<file path="src/rtl/lsu_pkg.sv">
// Shared types and helpers for the load/store unit: access size and FSM state
// encodings, the memory word geometry, and the byte-mask / alignment helpers.
package lsu_pkg;

    localparam int WORD_BYTES_2POW = 3;

    typedef enum logic [1:0] {
        LSU_BYTE   = 2'd0,
        LSU_HALF   = 2'd1,
        LSU_WORD   = 2'd2,
        LSU_DOUBLE = 2'd3
    } lsu_size_e;

    typedef enum logic [1:0] {
        IDLE    = 2'd0,
        RD_WAIT = 2'd1,
        MERGE   = 2'd2,
        RESP    = 2'd3
    } lsu_state_e;

    // Byte-enable mask of an access of the given size starting at byte lane.
    function automatic logic [7:0] size_to_mask(input lsu_size_e size,
                                                input logic [WORD_BYTES_2POW-1:0] lane);
        logic [7:0] base;
        case (size)
            LSU_BYTE: base = 8'h01;
            LSU_HALF: base = 8'h03;
            LSU_WORD: base = 8'h0F;
            default:  base = 8'hFF;
        endcase
        return base << lane;
    endfunction

    // Natural alignment check: the access must not straddle its own size.
    function automatic logic is_misaligned(input lsu_size_e size,
                                           input logic [WORD_BYTES_2POW-1:0] lane);
        case (size)
            LSU_BYTE: return 1'b0;
            LSU_HALF: return lane[0];
            LSU_WORD: return |lane[1:0];
            default:  return |lane;
        endcase
    endfunction

endpackage

</file>
<file path="src/rtl/lsu_lane_align.sv">
// Combinational byte-lane datapath: extracts and extends a load result from a
// memory word, and merges store bytes into a memory word. Used for loads in
// RD_WAIT and for the store write data in MERGE.
module lsu_lane_align
    import lsu_pkg::*;
#(
    parameter int DATA_WIDTH = 64
) (
    input  logic [DATA_WIDTH-1:0]      word,
    input  logic [DATA_WIDTH-1:0]      wdata,
    input  lsu_size_e                  size,
    input  logic [WORD_BYTES_2POW-1:0] lane,
    input  logic                       is_unsigned,
    output logic [DATA_WIDTH-1:0]      load_data,
    output logic [DATA_WIDTH-1:0]      merged
);

    logic [DATA_WIDTH-1:0] shifted;
    logic [DATA_WIDTH-1:0] placed;
    logic [7:0]            mask;
    logic                  sign;

    // Load path: right-justify the addressed bytes, then sign or zero extend.
    always_comb begin
        shifted   = word >> {lane, 3'b000};
        sign      = ~is_unsigned;
        load_data = shifted;
        case (size)
            LSU_BYTE: load_data = {{56{sign & shifted[7]}},  shifted[7:0]};
            LSU_HALF: load_data = {{48{sign & shifted[15]}}, shifted[15:0]};
            LSU_WORD: load_data = {{32{sign & shifted[31]}}, shifted[31:0]};
            default:  load_data = shifted;
        endcase
    end

    // Store path: move the low store bytes to the lane and replace only masked bytes.
    always_comb begin
        mask   = size_to_mask(size, lane);
        placed = wdata << {lane, 3'b000};
        merged = word;
        for (int i = 0; i < 8; i++) begin
            if (mask[i]) merged[8*i +: 8] = placed[8*i +: 8];
        end
    end

endmodule

</file>
<file path="src/rtl/load_store_unit.sv">
// RV64 load/store unit between execute and a synchronous-read DataMemory.
// Sub-doubleword stores are done as read-modify-write of the aligned word.
// Optional access counters are enabled with the LSU_ACCESS_COUNT_EN macro.
//
// state   | meaning
// IDLE    | ready for a request
// RD_WAIT | read strobe cycle, then read-data cycle (result/word captured)
// MERGE   | write strobe with merged (or full double) store data
// RESP    | one-cycle response pulse
module load_store_unit
    import lsu_pkg::*;
#(
    parameter int ADDR_WIDTH = 64,
    parameter int DATA_WIDTH = 64
) (
    input  logic                  clk_in,
    input  logic                  reset_n_in,
    input  logic                  req_valid_in,
    output logic                  req_ready_out,
    input  logic                  req_write_in,
    input  logic [1:0]            req_size_in,
    input  logic                  req_unsigned_in,
    input  logic [ADDR_WIDTH-1:0] req_addr_in,
    input  logic [DATA_WIDTH-1:0] req_wdata_in,
    output logic                  resp_valid_out,
    output logic [DATA_WIDTH-1:0] resp_rdata_out,
    output logic                  resp_misaligned_out,
    output logic [ADDR_WIDTH-1:0] mem_address_out,
    output logic [DATA_WIDTH-1:0] mem_data_out,
    output logic                  mem_writeEnable_out,
    output logic                  mem_readEnable_out,
    input  logic [DATA_WIDTH-1:0] mem_data_in
`ifdef LSU_ACCESS_COUNT_EN
    ,
    output logic [31:0]           load_count_out,
    output logic [31:0]           store_count_out,
    output logic [31:0]           fault_count_out
`endif
);

    lsu_state_e            state, state_next;
    logic [ADDR_WIDTH-1:0] addr_q;
    lsu_size_e             size_q;
    logic [DATA_WIDTH-1:0] wdata_q;
    logic                  write_q;
    logic                  unsigned_q;
    logic                  mis_q;
    logic                  rd_first;
    logic [DATA_WIDTH-1:0] word_q;
    logic [DATA_WIDTH-1:0] rdata_q;

    lsu_size_e                  req_size;
    logic [WORD_BYTES_2POW-1:0] req_lane;
    logic                       req_mis;
    logic                       accept;
    logic [DATA_WIDTH-1:0]      align_word;
    logic [DATA_WIDTH-1:0]      load_data;
    logic [DATA_WIDTH-1:0]      merged;

    assign req_size = lsu_size_e'(req_size_in);
    assign req_lane = req_addr_in[WORD_BYTES_2POW-1:0];
    assign req_mis  = is_misaligned(req_size, req_lane);
    assign accept   = (state == IDLE) && req_valid_in;

    // MERGE works from the captured word; RD_WAIT extracts straight from memory.
    assign align_word = (state == MERGE) ? word_q : mem_data_in;

    lsu_lane_align #(.DATA_WIDTH(DATA_WIDTH)) u_align (
        .word        (align_word),
        .wdata       (wdata_q),
        .size        (size_q),
        .lane        (addr_q[WORD_BYTES_2POW-1:0]),
        .is_unsigned (unsigned_q),
        .load_data   (load_data),
        .merged      (merged)
    );

    // State register and request/datapath registers.
    always_ff @(posedge clk_in or negedge reset_n_in) begin
        if (!reset_n_in) begin
            state      <= IDLE;
            addr_q     <= '0;
            size_q     <= LSU_BYTE;
            wdata_q    <= '0;
            write_q    <= 1'b0;
            unsigned_q <= 1'b0;
            mis_q      <= 1'b0;
            rd_first   <= 1'b0;
            word_q     <= '0;
            rdata_q    <= '0;
        end else begin
            state <= state_next;
            if (accept) begin
                addr_q     <= req_addr_in;
                size_q     <= req_size;
                wdata_q    <= req_wdata_in;
                write_q    <= req_write_in;
                unsigned_q <= req_unsigned_in;
                mis_q      <= req_mis;
                // A full double store skips the read; word_q = 0 with an all-ones mask yields wdata.
                rd_first   <= ~req_mis & ~(req_write_in & (req_size == LSU_DOUBLE));
                word_q     <= '0;
                rdata_q    <= '0;
            end else if (state == RD_WAIT) begin
                rd_first <= 1'b0;
                if (!rd_first) begin
                    word_q <= mem_data_in;
                    if (!write_q) rdata_q <= load_data;
                end
            end
        end
    end

    // Next-state decode and Moore outputs.
    always_comb begin
        state_next          = state;
        req_ready_out       = 1'b0;
        resp_valid_out      = 1'b0;
        resp_rdata_out      = '0;
        resp_misaligned_out = 1'b0;
        mem_address_out     = '0;
        mem_data_out        = '0;
        mem_writeEnable_out = 1'b0;
        mem_readEnable_out  = 1'b0;
        if (state != IDLE) begin
            mem_address_out = {addr_q[ADDR_WIDTH-1:WORD_BYTES_2POW], {WORD_BYTES_2POW{1'b0}}};
        end
        case (state)
            IDLE: begin
                req_ready_out = 1'b1;
                if (req_valid_in) begin
                    if (req_mis)                                        state_next = RESP;
                    else if (req_write_in && (req_size == LSU_DOUBLE))  state_next = MERGE;
                    else                                                state_next = RD_WAIT;
                end
            end
            RD_WAIT: begin
                mem_readEnable_out = rd_first;
                if (!rd_first) state_next = write_q ? MERGE : RESP;
            end
            MERGE: begin
                mem_writeEnable_out = 1'b1;
                mem_data_out        = merged;
                state_next          = RESP;
            end
            RESP: begin
                resp_valid_out      = 1'b1;
                resp_rdata_out      = rdata_q;
                resp_misaligned_out = mis_q;
                state_next          = IDLE;
            end
            default: state_next = IDLE;
        endcase
    end

`ifdef LSU_ACCESS_COUNT_EN
    // Completed-access counters; a misaligned access counts only as a fault.
    always_ff @(posedge clk_in or negedge reset_n_in) begin
        if (!reset_n_in) begin
            load_count_out  <= '0;
            store_count_out <= '0;
            fault_count_out <= '0;
        end else if (state == RESP) begin
            if (mis_q)        fault_count_out <= fault_count_out + 32'd1;
            else if (write_q) store_count_out <= store_count_out + 32'd1;
            else              load_count_out  <= load_count_out + 32'd1;
        end
    end
`endif

endmodule

</file>
<file path="config.mk">
export PLATFORM = ihp-sg13g2
export DESIGN_NAME = load_store_unit
export DESIGN_NICKNAME = d
export VERILOG_FILES = /design/src/rtl/lsu_pkg.sv /design/src/rtl/lsu_lane_align.sv /design/src/rtl/load_store_unit.sv
export SDC_FILE = /design/constraint.sdc
export NUM_CORES = 1
export LEC_CHECK = 0
export BUFFER_PORTS_ARGS = -buffer_cell sg13g2_buf_2
export CAP_MARGIN = 30
export CORE_ASPECT_RATIO = 0.8
export CORE_MARGIN = 20
export CORE_UTILIZATION = 35
export DETAILED_ROUTE_END_ITERATION = 12
export SLEW_MARGIN = 20
export SYNTH_ARGS = -nofsm -noshare
export SYNTH_HDL_FRONTEND = slang
export SYNTH_SLANG_ARGS = --single-unit
</file>
<file path="constraint.sdc">
create_clock -name clk_in -period 1.7 [get_ports clk_in]
set_clock_uncertainty 0.1 [all_clocks]
set_input_delay 0.17 -clock clk_in [delete_from_list [all_inputs] [get_ports clk_in]]
set_output_delay 0.17 -clock clk_in [all_outputs]
set_load 0.005 [all_outputs]
</file>
==> results.ini, run 1 <==
[placement]
place_worst_setup_slack_ns = -0.231
total_placed_instance_area_mm2 = 0.0358
port-buffer-count = 392
gp_routability_congestion = 0.608
detailed_placement_hpwl_mm = 83.8

[power]
p_leak_uw = 3.11
power.total_uw = 42300
peakVddDrop_mv = 39.5
power_per_cell_area_mw_per_mm2 = 982

[synth]
synth-simple-area-share = 0.150
top_area_cell_type_share_of_the_netlist_area = 0.421
largest_family_of_logic_cells_by_synthesized_area = multiplexers
seq_area_frac_synth = 0.421
synthMuxAreaShare = 0.243
synth-seq-cells = 264
ys_types = 32
synth_cells = 1764
synth-xor-area-share = 0
netlist.top_cell.by_area = dfrbpq_1
synthesis.area_per_instance_um2 = 17.4
synth_compound_gate_area_share = 0.114
synth_warnings = 1
synth.area.top_cells = dfrbpq_1 (42%), mux2_1 (17%), mux4_1 (7.2%), nand2_1 (5.3%), o21ai_1 (4.6%)
synthesis.area_mm2 = 0.0307

[detailed_routing]
detailroute.via_count = 17300
finalWirelength_mm = 105
ant_nets = 0
routedWlPerCell_um = 40.5
dr_wl_metal3_mm = 44.6
first_drt_iteration_drcs = 1342
detail_route.drc_violations = 0
metal4RoutedLength_mm = 6.89
drt-metal2-wl_mm = 53.6
drt-vias-per-instance = 6.65
drt_pre_antenna_iters = 5

[grt]
maximum_number_of_pins_on_one_net_before_global_route_repair = 9
via_count_of_the_first_global_routing_pass = 17100
grt_pass1_wl_mm = 147
grt_util_all_layers = 0.116
grt_overflow = 0
antenna_found_initial = 0

[floorplan]
die_w_um = 371
io-pin-count = 396
die_area_mm2 = 0.113
core_region_area_mm2 = 0.0863
taps = 0
chipHeight_um = 305
start_util = 0.356
floorplan.rows = 69

[final_layout]
area.sequential_mm2 = 0.0129
num_antenna_cells = 0
n_fill_cell = 4694
layout.nets = 2799
fraction_of_layout_cells_with_a_size_suffix_above_1 = 0.288
syn_to_final_growth_pct = 40.2
total_non_filler_cell_area_in_the_finished_layout_mm2 = 0.0431
area_of_the_multi_input_gates_mm2 = 0.0161

[sta]
worst_pin_slew_ns = 0.351
finalWorstPathRequiredPeriod_ns = 1.78
slew_viol_final = 0
whs_ns = 0.0463
relSlewSlack = 0.860
setup_slack_ns = -0.0782
setup_violations = 29
timing.final.hold_violations = 0
fin_crit_sh = 1.05
tns_ns = -0.861
fanout_violations = 0
clock.fmax_ghz = 0.562
unrepaired_setup_endpoints_after_global_routing = true

[clock_network]
cts.reportedPaths.clkPinSlew_ns = 0.03
cts_made_buffers = 42
tritoncts_clock_tree = done
clock_sink_count = 264
maximum_clock_insertion_buffer_count = 3
insertion_delay_of_the_later_clocked_pin_in_the_worst_skew_pair_ns = 0.28
cts.htree.levels = 3
clockRootBuffer = buf_16

[setup_path]
cp.buffers_inverters = 5
class_of_the_most_critical_setup_path = flip-flop to output port
worstPathRequired_ns = 1.43
timing.critical_path.arrival_ns = 1.51
slowest_stage = dfrbpq_2
crit_path_max_fanout = 7
path_cells = buf_8, buf_16, o21ai_1, nand2_1, o21ai_1, buf_8, buf_1, a21oi_2, a21oi_2, nor2_2, buf_2
max_stage_delay_ns = 0.20
setup.worst_path.end_class = output port
setup.worst_path.start_class = flip-flop
cpLargestDelayFamily = buffers and inverters

[outcome]
failed_checks = negative setup slack
status = finished, violations left

[job]
maxCapViolations = 0

[hold_path]
hold_path_class = primary input to flip-flop

==> power by group <==
group	switching, uW	internal (uW)
combinational	10100	11200
sequential	2150	12500
clock	2090	4190
==> cell usage after synthesis <==
cell type and count:
a21o_1 13, a21oi_1 74, a21oi_2 2, a221oi_1 25
a22oi_1 78, and2_1 127, and3_1 2, buf_1 144
buf_16 4, buf_2 48, buf_4 18, buf_8 7
dfrbpq_1 264, inv_1 13, inv_2 1, inv_8 2
mux2_1 290, mux4_1 58, nand2_1 224, nand2_2 1
nand2b_1 8, nand3_1 7, nand3b_1 1, nand4_1 1
nor2_1 69, nor2_2 1, nor2b_1 81, nor3_1 39
nor4_1 1, o21ai_1 157, or2_1 3, tielo 1
==> layer usage <==
metal | up-vias | GRT usage | share of wire
Metal5 | - | 0.00120 | 0.0044
Metal1 | 8127 | - | -
Metal2 | 8323 | 0.291 | 0.51
Metal3 | 849 | 0.177 | 0.42
Metal4 | 27 | 0.00704 | 0.065
==> what timing repair did <==
item,4_1_cts,5_1_grt
gates resized for setup,167,101
hold buffers,188,0
hold endpoints to repair,188,0
setup buffers,24,28
setup endpoints to repair,140,185
pin swaps,39,49
==> area by class of cell <==
type	instances	area share
Clock buffer	49	0.0516
Inverter	16	0.00299
Multi-Input combinational cell	1262	0.374
Sequential cell	264	0.300
Tie cell	3	0.000505
Timing Repair Buffer	1011	0.271
==> through the flow <==
stage                     std cells   util
after global routing           2605  0.499
after floorplan                1766      -
after CTS                      2578  0.490
after detailed placement       2319  0.415
after global placement         2318  0.415
final                          2605  0.499
==> final timing paths <==
kind                                      from                to  slack, ns  depth (start not counted)
worst max-delay path                 addr_q[0]  mem_data_out[62]      -0.08                         11
worst min-delay path            req_addr_in[0]         addr_q[0]       0.05                          2
worst max register to register        state[0]       rdata_q[44]      -0.01                         11
worst min register to register     rdata_q[15]       rdata_q[15]       0.19                          2
max in group asynchronous           reset_n_in       wdata_q[51]       0.80                          4
min in group asynchronous           reset_n_in         addr_q[7]       0.11                          1
==> placed cells by master, fill, tap and decap left out, types with 25 or more instances in the layout <==
cell type,count
a21oi_1,43
a21oi_2,33
a221oi_1,25
a22oi_1,78
and2_1,123
buf_1,258
buf_16,72
buf_2,478
buf_8,46
dfrbpq_1,258
dlygate4sd3_1,188
mux2_1,270
mux4_1,58
nand2_1,212
nor2_1,39
nor2_2,31
nor2b_1,78
o21ai_1,157
==> state kept, by name, summed over array words and instances (netlist names) <==
register,cells
state,2
unsigned_q,1
word_q,64
rdata_q,64
mis_q,1
rd_first,1
write_q,1
size_q,2
wdata_q,64
addr_q,64
==> cell families (layout without fill, tap and decap cells) <==
logic type	Yosys count	count (layout)
AND/OR/NAND/NOR	565	565
multiplexers	348	348
flip-flops	264	264
other	1	3
buffers and inverters	237	1076
AO/OA/AOI/OAI	349	349
Power figures use the tool's default switching activity.
==> run 2: changes to the inputs <==
Settings changed: CORE_ASPECT_RATIO 0.8 to default, SETUP_SLACK_MARGIN from default to 0.5.
Clock period 1.7 ns to 1.5 ns, I/O delays scaled along.
==> results.ini, run 2 (synthesized netlist as in run 1, its figures left out) <==
[outcome]
status = finished, violations left
failed_checks = negative setup slack

[final_layout]
fraction_of_layout_cells_with_a_size_suffix_above_1 = 0.334
area_of_the_multi_input_gates_mm2 = 0.0164
total_non_filler_cell_area_in_the_finished_layout_mm2 = 0.0471
most-common-layout-cells = buf_2 (485), buf_1 (321), mux2_1 (267)
syn_to_final_growth_pct = 53.2
post_layout_utilization_of_the_core = 0.547
mostFrequentLayoutCell = buf_2
num_antenna_cells = 0
n_fill_cell = 4450
area.sequential_mm2 = 0.0129
layout.nets = 2975

[detailed_routing]
first_drt_iteration_drcs = 1333
routedWlPerCell_um = 37.1
detail_route.drc_violations = 0
detailroute.via_count = 17600
drt-vias-per-instance = 6.34
finalWirelength_mm = 103
drt_pre_antenna_iters = 5
ant_nets = 0

[setup_path]
worst_r2r_startpoint = addr_q[1]
setup.worst_path.start_class = flip-flop
worstPathRequired_ns = 1.53
crit_path_max_fanout = 6
timing.critical_path.arrival_ns = 1.82
setup.worst_path.end_class = flip-flop
crit_path_start = addr_q[1]
reg2reg_to = rdata_q[45]
class_of_the_most_critical_setup_path = flip-flop to flip-flop
critPathCapture = rdata_q[45]
r2r_cells = 16
reg2reg_slack_ns = -0.29

[placement]
total_placed_instance_area_mm2 = 0.0368
port-buffer-count = 392
detailed_placement_hpwl_mm = 81.1
gp_routability_congestion = 0.584

[sta]
fanout_violations = 0
finalWorstPathRequiredPeriod_ns = 1.79
clock.fmax_ghz = 0.559
worst_pin_slew_ns = 0.424
setup_slack_ns = -0.290
fin_crit_sh = 1.19
tns_ns = -29.78
timing.final.hold_violations = 0
relSlewSlack = 0.831
setup_violations = 190
slew_viol_final = 0
unrepaired_setup_endpoints_after_global_routing = true
whs_ns = 0.0570

[grt]
maximum_number_of_pins_on_one_net_before_global_route_repair = 10
grt_util_all_layers = 0.114
antenna_found_initial = 0
via_count_of_the_first_global_routing_pass = 17700
grt_pass1_wl_mm = 144
grt_overflow = 0

[clock_network]
cts.reportedPaths.clkPinSlew_ns = 0.03
maximum_clock_insertion_buffer_count = 3
tritoncts_clock_tree = done
cts_made_buffers = 43
clockRootBuffer = buf_16
clock_sink_count = 264
insertion_delay_of_the_later_clocked_pin_in_the_worst_skew_pair_ns = 0.28
cts.htree.levels = 3

[power]
power_per_cell_area_mw_per_mm2 = 1100
p_leak_uw = 2.94
peakVddDrop_mv = 28.9
power.total_uw = 51800

[floorplan]
taps = 0
chipHeight_um = 336
die_area_mm2 = 0.113
die_w_um = 336
start_util = 0.357
io-pin-count = 396
floorplan.rows = 77
core_region_area_mm2 = 0.0861

[hold_path]
hold_path_class = primary input to flip-flop

[job]
maxCapViolations = 0

run 2: cell types whose count changed in the layout (fill, tap and decap cells not counted), sizes merged:
| cell | change |
|---|---|
| inv | +1 |
| dlygate4sd3 | +5 |
| buf | +171 |
run 2: critical path, cell delays in order (launching register included):
cell	delay, ns
dfrbpq_1	0.18
buf_8	0.09
buf_16	0.08
buf_1	0.08
nor2_2	0.09
buf_1	0.09
buf_1	0.07
buf_1	0.07
buf_1	0.07
buf_2	0.08
a21oi_2	0.05
nor3_2	0.09
a221oi_1	0.10
buf_2	0.15
buf_8	0.10
buf_8	0.08
o21ai_1	0.10
run 2: metrics by stage:
| stage | cells | setup slack [ns] |
|---|---|---|
| floorplan | 1766 | -0.106 |
| global placement | 2390 | -0.331 |
| detailed placement | 2392 | -0.353 |
| CTS | 2734 | -0.318 |
| global route | 2782 | -0.424 |
| finish | 2782 | -0.290 |
run 2: power breakdown:
part | internal, uW | switching (uW) | total (uW)
clock | 4840 | 2260 | 7110
combinational | 16000 | 12300 | 28300
sequential | 14200 | 2210 | 16400
total | 35000 | 16800 | 51800
run 2: layer usage:
metal	part of all wire	global-route usage	vias to the layer above	wire length (um)
Metal2	0.49	0.271	8341	50600
Metal4	0.061	0.00643	10	6330
Metal1	-	-	8474	-
Metal3	0.45	0.187	811	46300
Metal5	0.00086	0	-	89
run 2: worst min-delay path by stage:
| stage | start | endpoint | cells after the start |
|---|---|---|---|
| after floorplan | reset_n_in | addr_q[0] | 0 |
| after global placement | rdata_q[1] | rdata_q[1] | 2 |
| after detailed placement | rdata_q[15] | rdata_q[15] | 2 |
| after CTS | req_size_in[0] | size_q[0] | 3 |
| after global routing | req_size_in[0] | size_q[0] | 3 |
| final | req_size_in[0] | size_q[0] | 3 |
run 2: what timing repair did:
item	in CTS	in global routing
resized for setup	348	160
setup buffers	98	47
endpoints found under the hold margin	193	0
gates cloned	0	0
setup endpoints to repair	456	457
pin swaps	91	60
hold buffers	193	0
run 2: layout make-up:
class / instances / share of cell area
Clock buffer: 50 / 0.0482
Sequential cell: 264 / 0.275
Tie cell: 3 / 0.000462
Multi-Input combinational cell: 1262 / 0.348
Inverter: 16 / 0.00301
Timing Repair Buffer: 1186 / 0.325
Clock inverter: 1 / 0.000154
